===== src/rtl/unary_window_decoder_if.sv =====
// Handshake bundle between a unary bit source, the window decoder and the count consumer.
// The master drives bits and out_ready; the slave (decoder) returns the count and status.
interface unary_window_decoder_if #(
    parameter int CW = 5
);
    logic          bit_in;
    logic          bit_valid;
    logic          frame_start;
    logic          out_ready;
    logic [CW-1:0] count_out;
    logic          out_valid;
    logic          overrun;
    logic          mono_err;

    modport master (
        output bit_in, bit_valid, frame_start, out_ready,
        input  count_out, out_valid, overrun, mono_err
    );

    modport slave (
        input  bit_in, bit_valid, frame_start, out_ready,
        output count_out, out_valid, overrun, mono_err
    );
endinterface


===== src/rtl/unary_window_decoder.sv =====
// Counts the ones in each WIN-bit unary window and hands the count downstream with valid/ready.
// Optional thermometer-code check enabled by defining UNARY_MONO_CHECK_EN.
module unary_window_decoder #(
    parameter int WIN = 16,
    parameter int CW  = 5
) (
    input logic               clk,
    input logic               rst_n,
    unary_window_decoder_if.slave win
);

    if (CW != $clog2(WIN + 1) || WIN < 2 || WIN > 64) begin : g_param_check
        $error("unary_window_decoder: WIN must be 2..64 and CW must equal $clog2(WIN+1)");
    end

    typedef enum logic [1:0] {
        IDLE,
        COLLECT,
        HOLD
    } state_t;

    state_t        state;
    logic [CW-1:0] ones;
    logic [CW-1:0] pos;
    logic [CW-1:0] count_r;
    logic          out_valid_r;
    logic          overrun_r;

    logic          start;
    logic [CW-1:0] ones_next;
    logic [CW-1:0] pos_next;
    logic          last_bit;

    assign start     = win.bit_valid & win.frame_start;
    assign ones_next = ones + CW'(win.bit_in);
    assign pos_next  = pos + CW'(1);
    // pos never exceeds WIN, so ones (<= pos) fits CW bits without wrapping
    assign last_bit  = (pos_next == CW'(WIN));

    always_ff @(posedge clk) begin
        if (!rst_n) begin
            state       <= IDLE;
            ones        <= '0;
            pos         <= '0;
            count_r     <= '0;
            out_valid_r <= 1'b0;
            overrun_r   <= 1'b0;
        end else begin
            case (state)
                IDLE: begin
                    if (start) begin
                        ones  <= CW'(win.bit_in);
                        pos   <= CW'(1);
                        state <= COLLECT;
                    end
                end
                COLLECT: begin
                    if (start) begin
                        ones <= CW'(win.bit_in);
                        pos  <= CW'(1);
                    end else if (win.bit_valid) begin
                        ones <= ones_next;
                        pos  <= pos_next;
                        if (last_bit) begin
                            count_r     <= ones_next;
                            out_valid_r <= 1'b1;
                            state       <= HOLD;
                        end
                    end
                end
                HOLD: begin
                    // out_valid is always high here, so out_ready alone completes the handshake
                    if (win.out_ready) begin
                        out_valid_r <= 1'b0;
                        if (start) begin
                            ones  <= CW'(win.bit_in);
                            pos   <= CW'(1);
                            state <= COLLECT;
                        end else begin
                            state <= IDLE;
                        end
                    end else if (start) begin
                        overrun_r <= 1'b1;
                    end
                end
                default: state <= IDLE;
            endcase
        end
    end

    assign win.count_out = count_r;
    assign win.out_valid = out_valid_r;
    assign win.overrun   = overrun_r;

`ifdef UNARY_MONO_CHECK_EN
    logic seen_zero;
    logic mono_acc;
    logic mono_r;
    logic load_first;
    logic accept_bit;
    logic mono_next;

    assign load_first = start & ((state != HOLD) | win.out_ready);
    assign accept_bit = win.bit_valid & ~win.frame_start & (state == COLLECT);
    // a one after any zero breaks the ones-then-zeros thermometer shape
    assign mono_next  = mono_acc | (win.bit_in & seen_zero);

    always_ff @(posedge clk) begin
        if (!rst_n) begin
            seen_zero <= 1'b0;
            mono_acc  <= 1'b0;
            mono_r    <= 1'b0;
        end else if (load_first) begin
            seen_zero <= ~win.bit_in;
            mono_acc  <= 1'b0;
        end else if (accept_bit) begin
            seen_zero <= seen_zero | ~win.bit_in;
            mono_acc  <= mono_next;
            if (last_bit) begin
                mono_r <= mono_next;
            end
        end
    end

    assign win.mono_err = mono_r;
`else
    assign win.mono_err = 1'b0;
`endif

endmodule

===== src/flat_wrapper.sv =====
// flat-port wrapper written by rule: the top's interface ports become plain ports
module unary_window_decoder_flat 
#(
    parameter int WIN = 16,
    parameter int CW  = 5
)
  (clk, rst_n, win_bit_in, win_bit_valid, win_frame_start, win_out_ready, win_count_out, win_out_valid, win_overrun, win_mono_err);
  unary_window_decoder_if #(.CW(CW)) win_i ();
  input logic clk;
  input logic rst_n;
  input wire logic [$bits(win_i.bit_in)-1:0] win_bit_in;
  input wire logic [$bits(win_i.bit_valid)-1:0] win_bit_valid;
  input wire logic [$bits(win_i.frame_start)-1:0] win_frame_start;
  input wire logic [$bits(win_i.out_ready)-1:0] win_out_ready;
  output wire logic [$bits(win_i.count_out)-1:0] win_count_out;
  output wire logic [$bits(win_i.out_valid)-1:0] win_out_valid;
  output wire logic [$bits(win_i.overrun)-1:0] win_overrun;
  output wire logic [$bits(win_i.mono_err)-1:0] win_mono_err;
  assign win_i.bit_in = win_bit_in;
  assign win_i.bit_valid = win_bit_valid;
  assign win_i.frame_start = win_frame_start;
  assign win_i.out_ready = win_out_ready;
  assign win_count_out = win_i.count_out;
  assign win_out_valid = win_i.out_valid;
  assign win_overrun = win_i.overrun;
  assign win_mono_err = win_i.mono_err;
  unary_window_decoder #(.WIN(WIN), .CW(CW)) u_core (.clk(clk), .rst_n(rst_n), .win(win_i));
endmodule

===== config.mk =====
export PLATFORM = asap7
export DESIGN_NAME = unary_window_decoder_flat
export DESIGN_NICKNAME = d
export VERILOG_FILES = /design/src/rtl/unary_window_decoder_if.sv /design/src/rtl/unary_window_decoder.sv /design/src/flat_wrapper.sv
export SDC_FILE = /design/constraint.sdc
export NUM_CORES = 1
export LEC_CHECK = 0
export ABC_AREA = 1
export ABC_CLOCK_PERIOD_IN_PS = 265
export BUFFER_PORTS_ARGS = -buffer_cell BUFx2_ASAP7_75t_R
export CAP_MARGIN = 30
export CORE_AREA = 1 1 7.7 6.3
export CORNER = BC
export DETAILED_ROUTE_END_ITERATION = 10
export DIE_AREA = 0 0 8.7 7.3
export GPL_ROUTABILITY_DRIVEN = 1
export PLACE_DENSITY_LB_ADDON = 0.1
export SETUP_SLACK_MARGIN = 15.0
export SLEW_MARGIN = 0
export SYNTH_ARGS = -nofsm -noshare
export SYNTH_HDL_FRONTEND = slang
export SYNTH_SLANG_ARGS = --single-unit
export TNS_END_PERCENT = 100

===== constraint.sdc =====
# times in ps, capacitances in fF
create_clock -name clk -period 265 [get_ports clk]
set_input_delay 53 -clock clk [delete_from_list [all_inputs] [get_ports clk]]
set_output_delay 53 -clock clk [all_outputs]
set_load 2 [all_outputs]

After elaboration in Yosys (flattened, before gate mapping)
Index checks and enable logic that the tools add are counted.
{"block": "word_totals", "reg_bits": 19, "latchBits": 0, "ram_bits": 0, "rom_bits": 0, "inputBits": 6, "wordCells": 50, "memories": 0}
{"block": "op_classes", "addsub": 2, "n_mul": 0, "div": 0, "magnitude_cmp": 0, "eq_ne": 9, "shift": 0, "muxes": 22, "bitwise": 3, "reduce_logical": 8}
{"operator": "$mux 5", "n": 8}
{"operator": "$pmux 5 s3", "n": 2}
{"operator": "$mux 2", "n": 5}
{"operator": "$reduce_and 5->1", "n": 2}
{"operator": "$ne 2x2->1 const B", "n": 3}
{"operator": "$pmux 2 s3", "n": 1}
{"operator": "$reduce_and 3->1", "n": 2}
{"operator": "$add 5x1->5", "n": 1}
{"operator": "$add 5x1->5 const B", "n": 1}
{"operator": "$eq 5x5->1 const B", "n": 1}
{"operator": "$mux 1", "n": 5}
{"operator": "$ne 2x1->1 const B", "n": 2}
{"operator": "$reduce_and 4->1", "n": 1}
{"operator": "$ne 3x2->1 const B", "n": 1}
{"operator": "$reduce_bool 3->1", "n": 1}
{"operator": "$eq 2x1->1 const B", "n": 1}
{"operator": "$eq 2x2->1 const B", "n": 1}
{"operator": "$logic_not 2->1", "n": 1}
{"operator": "$not 1->1", "n": 2}
{"operator": "$pmux 1 s2", "n": 1}
{"operator": "$reduce_bool 2->1", "n": 1}
{"operator": "$and 1x1->1", "n": 1}

Logic depth before layout (Yosys ltp)
Gate-level depths: netlist of run 1.
{"block": "logic_depth", "word_depth": 6, "mapped_depth": 7, "ltp_nobuf": 7}

Worst setup path after synthesis of run 1
OpenSTA, ideal clock, no wires.
{"block": "synth_path", "path_kind": "input-to-reg", "startpoint": "in win_bit_valid", "endpoint": "reg u_core.pos[0]", "setup_ps": 13.9, "arrival_time_ps": 148.8, "required_ps": 251.1, "path_slack_ps": 102.3, "cell_stages": 6, "path_buffers": 0, "cell_sequence": "NAND2x2 > NOR2x2 > OAI21x1 > INVx5 > OR2x2 > AOI21x1"}
{"block": "synth_between", "elab_chain_cells": 4, "elab_cells_between_ends": 7, "cone_classes": "1 x eq/ne; 4 x mux; 1 x bitwise; 1 x reduce/logical"}
{"element": "start: declaration", "line_no": "flat_wrapper.sv:12", "text": "input wire logic [$bits(win_i.bit_valid)-1:0] win_bit_valid;"}
{"element": "$and 1x1->1", "line_no": "unary_window_decoder.sv:34", "text": "assign start = win.bit_valid & win.frame_start;"}
{"element": "$mux 5 (2 in a row)"}
{"element": "$pmux 5 s3", "line_no": "unary_window_decoder.sv:49", "text": "case (state)"}
{"element": "end signal: assignment", "line_no": "unary_window_decoder.sv:63", "text": "pos <= pos_next;"}
{"element": "end: declaration", "line_no": "unary_window_decoder.sv:24", "text": "logic [CW-1:0] pos;"}
Parallel ways exist; a longest one is shown, timed or not. The select of a mux whose other input is x is not followed.
A chain may end at the register's enable or synchronous reset.

Worst setup path after layout of run 1
{"block": "layout_path", "startpoint": "reg u_core.state[0]", "endpoint": "reg u_core.count_r[4], in the netlist u_core.win.count_out[4]"}
{"block": "layout_between", "elab_chain_cells": 2}
{"element": "start: declaration", "line_no": "unary_window_decoder.sv:22", "text": "state_t state;"}
{"element": "start signal: assignment", "line_no": "unary_window_decoder.sv:42", "text": "state <= IDLE;"}
{"element": "start signal: assignment", "line_no": "unary_window_decoder.sv:54", "text": "state <= COLLECT;"}
{"element": "start signal: assignment", "line_no": "unary_window_decoder.sv:67", "text": "state <= HOLD;"}
{"element": "$eq 2x1->1", "line_no": "unary_window_decoder.sv:49"}
{"element": "$reduce_and 4->1 (no source line)"}
{"element": "end signal: assignment", "line_no": "unary_window_decoder.sv:65", "text": "count_r <= ones_next;"}
{"element": "end: declaration", "line_no": "unary_window_decoder.sv:25", "text": "logic [CW-1:0] count_r;"}
Every way passes these cells.

==> summary.md, run 1 <==
| Metric | Value |
|---|---|
| Status | complete, no violations |
| Main area contributors after synthesis | DFFHQNx1 34%, AOI21x1 12%, OAI21x1 8.0%, NAND2x1 7.1%, NOR2x1 6.0% |
| CTS clk-pin slew, worst paths | ~24 ps |
| Setup_tns | 0 ps |
| RSZ-0062 raised after global routing | false |
| CTS Sinks | 19 |
| Final number of hold-violating endpoints | 0 |
| Die Footprint | roughly 64 sq um |
| Largest net degree at the start of global routing | 12 |
| Leakage | 0.0104 uW |
| Clk root buf | BUFx2 |
| Area leader, netlist | DFFHQNx1 |
| Avg Cell Area, Syn | 0.122 sq um |
| Crit Path Category | register to register |
| # DRC | 0 |
| Power Dens Cells | between 10000 and 15000 nW/um^2 |
| Syn_nets | 138 |
| Hold path startpoint | u_core.pos[3]$_SDFFE_PN0P_ |
| Max FO, Critical Path | 11 |
| Final wirelength | about 240 um |
| Ports | 14 |
| Synth cell types | 25 |
| Post-cts hold buffer count | 0 |
| Die extent in y | 7.30 um |
| Main flop type after synthesis | DFFHQNx1 |
| Initial core utilization | roughly 47% |
| Post-synth ARST share | 0% |
| Arr. time, crit path | approximately 230 ps |
| Gate Count Post-Synth | ~130 |
| Hold Path End | u_core.pos[3]$_SDFFE_PN0P_ |
| Vias | a little over 1000 |
| Wire length on M2 | approximately 110 um |
| Reg2reg end | u_core.win.count_out[4]$_SDFFE_PN0P_ |
| Total chip power | approximately 200 uW |
| CP Capture Type | register |
| Fmax | 4920 MHz |
| Reg2Reg Depth | 6 |
| GRT Overall Usage | about 5.3% |
| Die W | around 8.7 um |
| Worst R2R Setup Slack | slightly above 60 ps |
| Max Slew Vio Count | 0 |
| Yosys Warn Count | 1 |
| Longest Clk Path Bufs | 2 |
| Number of global-route vias before repair | about 1000 |
| NumNets Final | roughly 150 |
| Drt via density | ~5.6 |
| Worst r2r src | u_core.state[0]$_SDFFE_PN0P_ |
| Post-CTS Setup Repair Bufs | 0 |
| First-pass GRT wire length | 428 um |
| M3 WL | approximately 110 um |
| Placed Cells | 179 |
| Mapped Area | around 16 sq um |
| CTS buffer count | 3 |
| Max-cap violation count | 0 |
| Req. time, crit path | 289 ps |
| Worst Max-Slew Pin Slew | about 84 ps |
| Rows | 19 |
| Worst-Skew Late Latency | between 30 and 40 ps |
| H-tree depth | 1 |
| Hold Path Depth | 1 |
| Fraction of layout cells with a size suffix above 1 | approximately a quarter |
| Min-delay worst type | register to register |
| Seq cells post-synth | 19 |
| Final setup fails | 0 |
| Detailed placer's ending HPWL | approximately 200 um |
| GRT overflow | 0 |
| Max IR drop VDD | 0.00277 V |
| Drt pass-1 iters | 2 |
| Global placement routability congestion | slightly below 0.5 |
| DR iter-0 viols | 2 |
| Period minus WS final | around 200 ps |
| Critical Path Start Type | register |
| Finished Core Util | 53.2% |
| Antenna cells | 0 |
| Seq/Total Area, Yosys | between 30% and 40% |
| Slew margin rel. | about three quarters |
| Filler Cell Count | 191 |
| Core box area | approximately 34 sq um |
| Final Skew | 2.44 ps |
| Post-cts repair resize count | 0 |
| Wirelength per Cell | approximately 1.3 um |
| Area grow syn2layout | 12.8% |
| CTS tree | built |
| Synth top area share | about a third |
| IO Port Bufs | 12 |
| Fin cells | 183 |
| Wire length on M4 | about 17 um |
| Final ANT Viol Nets | 0 |
| Crit share post-route | about three quarters |
per-layer routing:
metal | GRT usage, % | up-vias | share of wire (%)
M3 | 10.4 | 47 | 45
M7 | 0 | - | 0
M6 | 0 | 0 | 0
M5 | 1.30 | 0 | 1.2
M4 | 2.26 | 7 | 7.0
M2 | 12.0 | 537 | 45
M1 | - | 442 | -
worst max-delay path, cell delays in order (launching register included):
cell	delay, ps
DFFHQNx1	52
INVx3	15
AND4x2	35
NAND2x1	35
INVx1	29
OAI21x1	14
AOI21x1	10
registers in the layout (all words and copies together), names as in the netlist:
name                  flops
u_core.state              2
u_core.pos                5
u_core.win.overrun        1
u_core.win.out_valid      1
u_core.ones               5
u_core.win.count_out      5
cell usage in the layout, fill, tap and decap left out, drive strengths merged:
cell type	netlist	final
OA21	3	3
XNOR2	2	2
OR3	1	1
AO21	4	4
OR2	2	2
TIELO	1	1
INV	23	23
NOR3	2	2
BUF	4	17
OAI21	11	11
AND2	6	6
NAND3	1	1
XOR2	2	2
AND3	6	6
NOR2	12	12
DFFHQN	19	19
AOI21	16	16
NAND2	14	14
AND4	1	1
AOI211	2	2
Yosys cell counts, types with 3 or more instances:
cell type	number
AND2x2	6
AND3x1	6
AO21x1	4
AOI21x1	16
BUFx2	3
DFFHQNx1	19
INVx1	21
NAND2x1	13
NOR2x1	11
OA21x2	3
OAI21x1	11
logic make-up (layout without fill, tap and decap cells):
kind of cell	after synthesis	in the layout	share of synthesized area, %
buf+inv	27	40	8.70
xor+xnor	4	4	3.99
flops	19	19	34.5
other cells	1	1	0.272
compound gates	36	36	25.8
simple gates	45	45	26.7
layout make-up:
cell class / instances / area [sq um] / area share, %
Inverter: 23 / 1.09 / 6.03
Tie cell: 1 / 0.0437 / 0.241
Timing Repair Buffer: 13 / 0.962 / 5.31
Tap cell: 38 / 1.11 / 6.11
Sequential cell: 19 / 5.54 / 30.5
Multi-Input combinational cell: 85 / 9.10 / 50.2
Clock buffer: 4 / 0.292 / 1.61
worst max-delay path by stage:
stage                                 startpoint                                   end  slack (ps)  depth (start not counted)
floorplan                          win_bit_valid            u_core.pos[0]$_SDFFE_PN0P_         102                          6
detailed placement               win_frame_start          u_core.state[1]$_SDFFE_PN0P_          54                          6
global placement                 win_frame_start          u_core.state[1]$_SDFFE_PN0P_          57                          6
CTS                 u_core.state[0]$_SDFFE_PN0P_  u_core.win.count_out[4]$_SDFFE_PN0P_          62                          6
finish              u_core.state[0]$_SDFFE_PN0P_  u_core.win.count_out[4]$_SDFFE_PN0P_          62                          6
global route          u_core.pos[0]$_SDFFE_PN0P_  u_core.win.count_out[4]$_SDFFE_PN0P_          52                          6
power by group:
group          switching, uW  internal (uW)
Combinational           19.5           11.1
Sequential              2.26            109
Clock                   33.9           20.2
metrics by stage:
stage                     setup WS, ps  hold WS, ps  instance area [sq um]
after global routing              51.6         37.8                   18.1
final                             61.8         36.8                   18.1
after detailed placement          54.4         36.6                   17.8
after global placement            57.4         36.2                   17.8
after floorplan                    102         35.1                   16.1
after CTS                         61.7         37.3                   18.1
Note: power is estimated with default switching activity, not from simulation.
==> run 2: changes to the inputs <==
--- a/config.mk
+++ b/config.mk
@@ -6,7 +6,7 @@
 export NUM_CORES = 1
 export LEC_CHECK = 0
 export ABC_AREA = 1
-export ABC_CLOCK_PERIOD_IN_PS = 265
+export ABC_CLOCK_PERIOD_IN_PS = 185
 export BUFFER_PORTS_ARGS = -buffer_cell BUFx2_ASAP7_75t_R
 export CAP_MARGIN = 30
 export CORE_AREA = 1 1 7.7 6.3
==> constraint.sdc (replaced) <==
# times in ps, capacitances in fF
create_clock -name clk -period 185 [get_ports clk]
set_input_delay 37 -clock clk [delete_from_list [all_inputs] [get_ports clk]]
set_output_delay 37 -clock clk [all_outputs]
set_load 2 [all_outputs]
==> run 2 against run 1 <==
Effect of this change: combinational power grew 50%; critical path type unchanged; total power grew 60%; largest power group unchanged; non-clock buffer count grew 5; largest cell class unchanged.
==> summary.md, run 2 (same netlist as run 1, synthesis figures left out) <==
| Metric | Value |
|---|---|
| Drt via density | ~5.5 |
| Vias | 1033 |
| Worst Path Buf+Inv | 2 |
| Slowest cell on crit path | DFFHQNx1 |
| # DRC | 0 |
| Fmax | approximately 6200 MHz |
| Max IR drop VDD | ~0.0054 V |
| Setup_tns | 0 ps |
| Final setup fails | 0 |
| CTS tree | built |
| Final ANT Viol Nets | 0 |
| Worst r2r src | u_core.state[0]$_SDFFE_PN0P_ |
| GRT Overall Usage | 5.30% |
| Crit share post-route | 87.1% |
| Wirelength per Cell | about 1.3 um |
| Status | complete, no violations |
| Slowest stage delay, CP | 53 ps |
| Drt pass-1 iters | 2 |
| Post-cts hold buffer count | 0 |
| Area grow syn2layout | 16.9% |
| Ports | 14 |
| Die extent in y | roughly 7.3 um |
| Most frequent CP cell | OAI21x1 |
| Post-CTS Setup Repair Bufs | 0 |
| Largest net degree at the start of global routing | 12 |
| Reg2reg end | u_core.pos[4]$_SDFFE_PN0P_ |
| DR iter-0 viols | 27 |
| Initial core utilization | 47.2% |
| Arr. time, crit path | about 180 ps |
| Worst Max-Slew Pin Slew | 46.6 ps |
| Worst R2R Setup Slack | 24 ps |
| CP Capture Type | register |
| Die W | around 8.7 um |
| First-pass GRT wire length | about 430 um |
| Critical Path Start Type | register |
| Global placement routability congestion | 0.521 |
| Longest Clk Path Bufs | 2 |
| CTS buffer count | 3 |
| Final Skew | 3.03 ps |
| Leakage | ~0.011 uW |
| Leading cell type in the layout, fill and taps excluded | INVx1 |
| Reg2Reg Depth | 6 |
| Period minus WS final | about 160 ps |
| RSZ-0062 raised after global routing | false |
| Max FO, Critical Path | 5 |
| Core box area | 34.1 sq um |
| Req. time, crit path | roughly 210 ps |
| Min-delay worst type | primary input to register |
| CTS clk-pin slew, worst paths | 26 ps |
| GRT overflow | 0 |
| Antenna cells | 0 |
| Fraction of layout cells with a size suffix above 1 | between 20 and 30% |
| Number of global-route vias before repair | slightly below 1000 |
| Total chip power | 315 uW |
| IO Port Bufs | 12 |
| Final wirelength | roughly 250 um |
| CTS Sinks | 19 |
| Post-cts repair resize count | 0 |
| Detailed placer's ending HPWL | a little over 200 um |
| Power Dens Cells | ~17000 nW/um^2 |
| Hold path startpoint | rst_n |
| Hold Path Depth | 3 |
| Crit Path Category | register to register |
| Slew margin rel. | ~85% |
| Hold Path End | u_core.win.count_out[0]$_SDFFE_PN0P_ |
| Max-cap violation count | 0 |
| Clk root buf | BUFx2 |
| Worst-Skew Late Latency | roughly 34 ps |
| Most frequent cells in the layout | 21 x INVx1, 19 x DFFHQNx1, 16 x AOI21x1, 15 x BUFx2, 13 x NAND2x1 |
| Worst-path cell chain | INVx3 > OR3x1 > OAI21x1 > BUFx3 > OAI21x1 > AOI21x1 |
| Max Slew Vio Count | 0 |
| Rows | 19 |
| Final number of hold-violating endpoints | 0 |
| CP top delay family | flip-flops |
| NumNets Final | 157 |
| H-tree depth | 1 |
| Die Footprint | roughly 64 sq um |
run 2: worst max-delay path by stage:
| stage | from | to | slack [ps] | cells past startpoint |
|---|---|---|---|---|
| floorplan | u_core.state[0]$_SDFFE_PN0P_ | u_core.pos[0]$_SDFFE_PN0P_ | 25 | 6 |
| global placement | win_bit_valid | u_core.pos[3]$_SDFFE_PN0P_ | 22 | 7 |
| detailed placement | u_core.state[0]$_SDFFE_PN0P_ | u_core.win.count_out[4]$_SDFFE_PN0P_ | 22 | 6 |
| CTS | u_core.state[0]$_SDFFE_PN0P_ | u_core.pos[4]$_SDFFE_PN0P_ | 24 | 6 |
| global route | u_core.state[0]$_SDFFE_PN0P_ | u_core.win.count_out[4]$_SDFFE_PN0P_ | 18 | 6 |
| finish | u_core.state[0]$_SDFFE_PN0P_ | u_core.pos[4]$_SDFFE_PN0P_ | 24 | 6 |
run 2: cell type report:
| class | instances | area [sq um] |
|---|---|---|
| inverters | 23 | 1.09 |
| fillers | 185 | 15.3 |
| multi-input cells | 85 | 9.10 |
| flip-flops and latches | 19 | 5.54 |
| well taps | 38 | 1.11 |
| tie cells | 1 | 0.0437 |
| clock buffers | 4 | 0.452 |
| repair buffers | 18 | 1.46 |
run 2: through the flow:
| stage | hold slack, ps | utilization (%) | setup slack [ps] | std cells | cell area [sq um] |
|---|---|---|---|---|---|
| after floorplan | 35.1 | - | 24.6 | 132 | 16.1 |
| after global placement | 35.9 | 53.8 | 22.1 | 184 | 18.3 |
| after detailed placement | 36.5 | 53.8 | 21.6 | 184 | 18.3 |
| after CTS | 22.6 | 55.2 | 23.9 | 188 | 18.8 |
| after global routing | 22.9 | 55.2 | 18.1 | 188 | 18.8 |
| final | 22.0 | 55.2 | 23.9 | 188 | 18.8 |
run 2: worst reg2reg max path: cells and delay by family (launching register included):
family,cells,stage delay (ps)
AOI/OAI and AO/OA,3,33
buffers and inverters,2,37
DFF,1,53
and+or+nand+nor,1,27
run 2: power by group:
part | switching, uW | internal [uW] | leakage [uW] | total, uW
clock network | 50.6 | 58.5 | 0.000359 | 109
registers | 3.11 | 157 | 0.00313 | 160
logic | 28.4 | 17.5 | 0.00772 | 45.9
run 2: per-layer routing:
metal  global-route usage (%)  vias up  routed length [um]
M1                          -      452                   -
M5                       1.08        0                   4
M6                          0        0                   0
M2                       12.9      534                 117
M4                       2.19        7                  16
M7                          0        -                   0
M3                       9.66       40                 108
==> run 3: changes to the inputs <==
--- a/config.mk
+++ b/config.mk
@@ -7,7 +7,7 @@
 export LEC_CHECK = 0
 export ABC_AREA = 1
 export ABC_CLOCK_PERIOD_IN_PS = 185
-export BUFFER_PORTS_ARGS = -buffer_cell BUFx2_ASAP7_75t_R
+export BUFFER_PORTS_ARGS = -buffer_cell BUFx4_ASAP7_75t_R
 export CAP_MARGIN = 30
 export CORE_AREA = 1 1 7.7 6.3
 export CORNER = BC
==> run 3 against run 2 <==
Effect of this change: final cell count shrank 0.53%; hold slack improved by 0.80 ps; count of clock-buffer cells in the layout unchanged; routed wire length down 2.4%.
==> summary.md, run 3 (same netlist as run 1, synthesis figures left out) <==
| Metric | Value |
|---|---|
| Area grow syn2layout | 17.2% |
| GRT overflow | 0 |
| Worst R2R Setup Slack | roughly 22 ps |
| Rows | 19 |
| CTS Sinks | 19 |
| Vias | between 900 and 1000 |
| First-pass GRT wire length | ~430 um |
| Ports | 14 |
| Status | complete, no violations |
| Longest Clk Path Bufs | 2 |
| RSZ-0062 raised after global routing | false |
| Reg2reg end | u_core.pos[1]$_SDFFE_PN0P_ |
| Final setup fails | 0 |
| Leakage | roughly 0.011 uW |
| CTS clk-pin slew, worst paths | 23 ps |
| Filler Cell Count | 190 |
| Slowest cell on crit path | DFFHQNx2 |
| GRT Overall Usage | roughly 5.4% |
| Worst r2r src | u_core.state[0]$_SDFFE_PN0P_ |
| Max Slew Vio Count | 0 |
| H-tree depth | 1 |
| Slew margin rel. | between 80% and 90% |
| Min-delay worst type | primary input to register |
| Global placement routability congestion | 0.477 |
| Crit share post-route | 88.3% |
| Crit path capture | u_core.pos[1]$_SDFFE_PN0P_ |
| Worst Path Buf+Inv | 2 |
| Critical Path Source | u_core.state[0]$_SDFFE_PN0P_ |
| CTS buffer count | 3 |
| DP Area | approximately 19 sq um |
| Core box area | around 34 sq um |
| Leading cell type in the layout, fill and taps excluded | INVx1 |
| Die extent in y | roughly 7.3 um |
| Detailed placer's ending HPWL | between 150 and 200 um |
| CP Capture Type | register |
| Clk root buf | BUFx2 |
| Number of global-route vias before repair | around 990 |
| Stages on worst setup path | 6 |
| Antenna cells | 0 |
| Post-cts hold buffer count | 0 |
| CTS tree | built |
| # DRC | 0 |
| Fraction of layout cells with a size suffix above 1 | ~28% |
| Req. time, crit path | 210 ps |
| Crit Path Category | register to register |
| Setup_tns | 0 ps |
| Max-cap violation count | 0 |
| Die W | approximately 8.7 um |
| M3 WL | between 100 and 150 um |
| Initial core utilization | between 40% and 50% |
| Worst-path cell chain | INVx3 > OR3x1 > OAI21x1 > INVx5 > OR2x2 > AOI21x1 |
| Wire length on M2 | between 100 and 150 um |
| Fmax | 6120 MHz |
| CP top delay family | flip-flops |
| Reg2Reg Depth | 6 |
| Final number of hold-violating endpoints | 0 |
| IO Port Bufs | 12 |
| Largest net degree at the start of global routing | 11 |
| Max FO, Critical Path | 9 |
| Worst-Skew Late Latency | approximately 34 ps |
| Post-CTS Setup Repair Bufs | 0 |
| Final Skew | about 2.1 ps |
| Register Area | 5.55 sq um |
| Drt via density | about 5.3 |
| Final wirelength | 241 um |
| Final instance area | around 19 sq um |
| Most frequent cells in the layout | 21 x INVx1, 18 x DFFHQNx1, 16 x AOI21x1, 13 x NAND2x1, 12 x BUFx4 |
| Power Dens Cells | around 15000 nW/um^2 |
| Slowest stage delay, CP | between 50 and 60 ps |
| Period minus WS final | 163 ps |
| Max IR drop VDD | roughly 0.0034 V |
| DR iter-0 viols | 6 |
| Critical Path Start Type | register |
| Wirelength per Cell | 1.29 um |
| Arr. time, crit path | 188 ps |
| Drt pass-1 iters | 2 |
| Footprint of the multi-input gates | between 9 and 10 sq um |
| Worst Max-Slew Pin Slew | ~48 ps |
| Wire length on M4 | between 10 and 15 um |
| Die Footprint | ~64 sq um |
| Final ANT Viol Nets | 0 |
| NumNets Final | 156 |
-- run 3: cell count changes in the layout (fill, tap and decap cells not counted) --
| cell | before | now |
|---|---|---|
| BUFx12 | 1 | 0 |
| BUFx2 | 15 | 4 |
| BUFx4 | 0 | 12 |
| BUFx6f | 1 | 0 |
| DFFHQNx1 | 19 | 18 |
| DFFHQNx2 | 0 | 1 |
-- run 3: routing by layer --
layer / share of wire (%) / global-route usage [%]
M3: 45 / 10.3
M6: 0 / 0
M7: 0 / 0
M4: 5.8 / 2.51
M2: 46 / 12.0
M5: 2.5 / 1.44
-- run 3: cell type report --
cell class                      count  area share (%)
Sequential cell                    19            29.5
Multi-Input combinational cell     85            48.3
Timing Repair Buffer               17            8.82
Tap cell                           38            5.88
Inverter                           23            5.80
Tie cell                            1           0.232
Clock buffer                        4            1.55
-- run 3: power by group --
part | internal, uW | total [uW] | switching [uW] | leakage [uW]
clock | 29.0 | 76.9 | 47.9 | 0.000174
sequential | 157 | 160 | 3.19 | 0.00317
combinational | 18.4 | 46.8 | 28.4 | 0.00793
total | 204 | 284 | 79.5 | 0.0113
-- run 3: timing repair --
action	4_1_cts	5_1_grt
endpoints found under the setup margin	0	2
resized for setup	0	1
endpoints found under the hold margin	0	0
-- run 3: worst register-to-register path, stage delays in order, from the launching register on --
cell	delay (ps)
DFFHQNx2	52
INVx3	12
OR3x1	26
OAI21x1	17
INVx5	16
OR2x2	22
AOI21x1	8
-- run 3: per-stage QoR --
stage | worst slack [ps] | hold slack (ps) | power [uW] | std cells | utilization [%]
global placement | 18.7 | 36.0 | 213 | 183 | 54.4
floorplan | 24.6 | 35.1 | 204 | 132 | -
detailed placement | 15.8 | 36.3 | 213 | 183 | 54.4
global route | 15.1 | 22.3 | 294 | 187 | 55.3
finish | 21.6 | 22.8 | 284 | 187 | 55.3
CTS | 18.9 | 22.5 | 286 | 187 | 55.3
-- run 3: how the worst min path moves through the flow --
| stage | start | to | slack, ps | cells past startpoint |
|---|---|---|---|---|
| floorplan | u_core.win.count_out[0]$_SDFFE_PN0P_ | u_core.win.count_out[0]$_SDFFE_PN0P_ | 35 | 1 |
| global placement | u_core.win.count_out[2]$_SDFFE_PN0P_ | u_core.win.count_out[2]$_SDFFE_PN0P_ | 36 | 1 |
| detailed placement | u_core.win.count_out[2]$_SDFFE_PN0P_ | u_core.win.count_out[2]$_SDFFE_PN0P_ | 36 | 1 |
| CTS | rst_n | u_core.win.count_out[2]$_SDFFE_PN0P_ | 22 | 3 |
| global route | rst_n | u_core.pos[3]$_SDFFE_PN0P_ | 22 | 3 |
| finish | rst_n | u_core.win.count_out[2]$_SDFFE_PN0P_ | 23 | 3 |
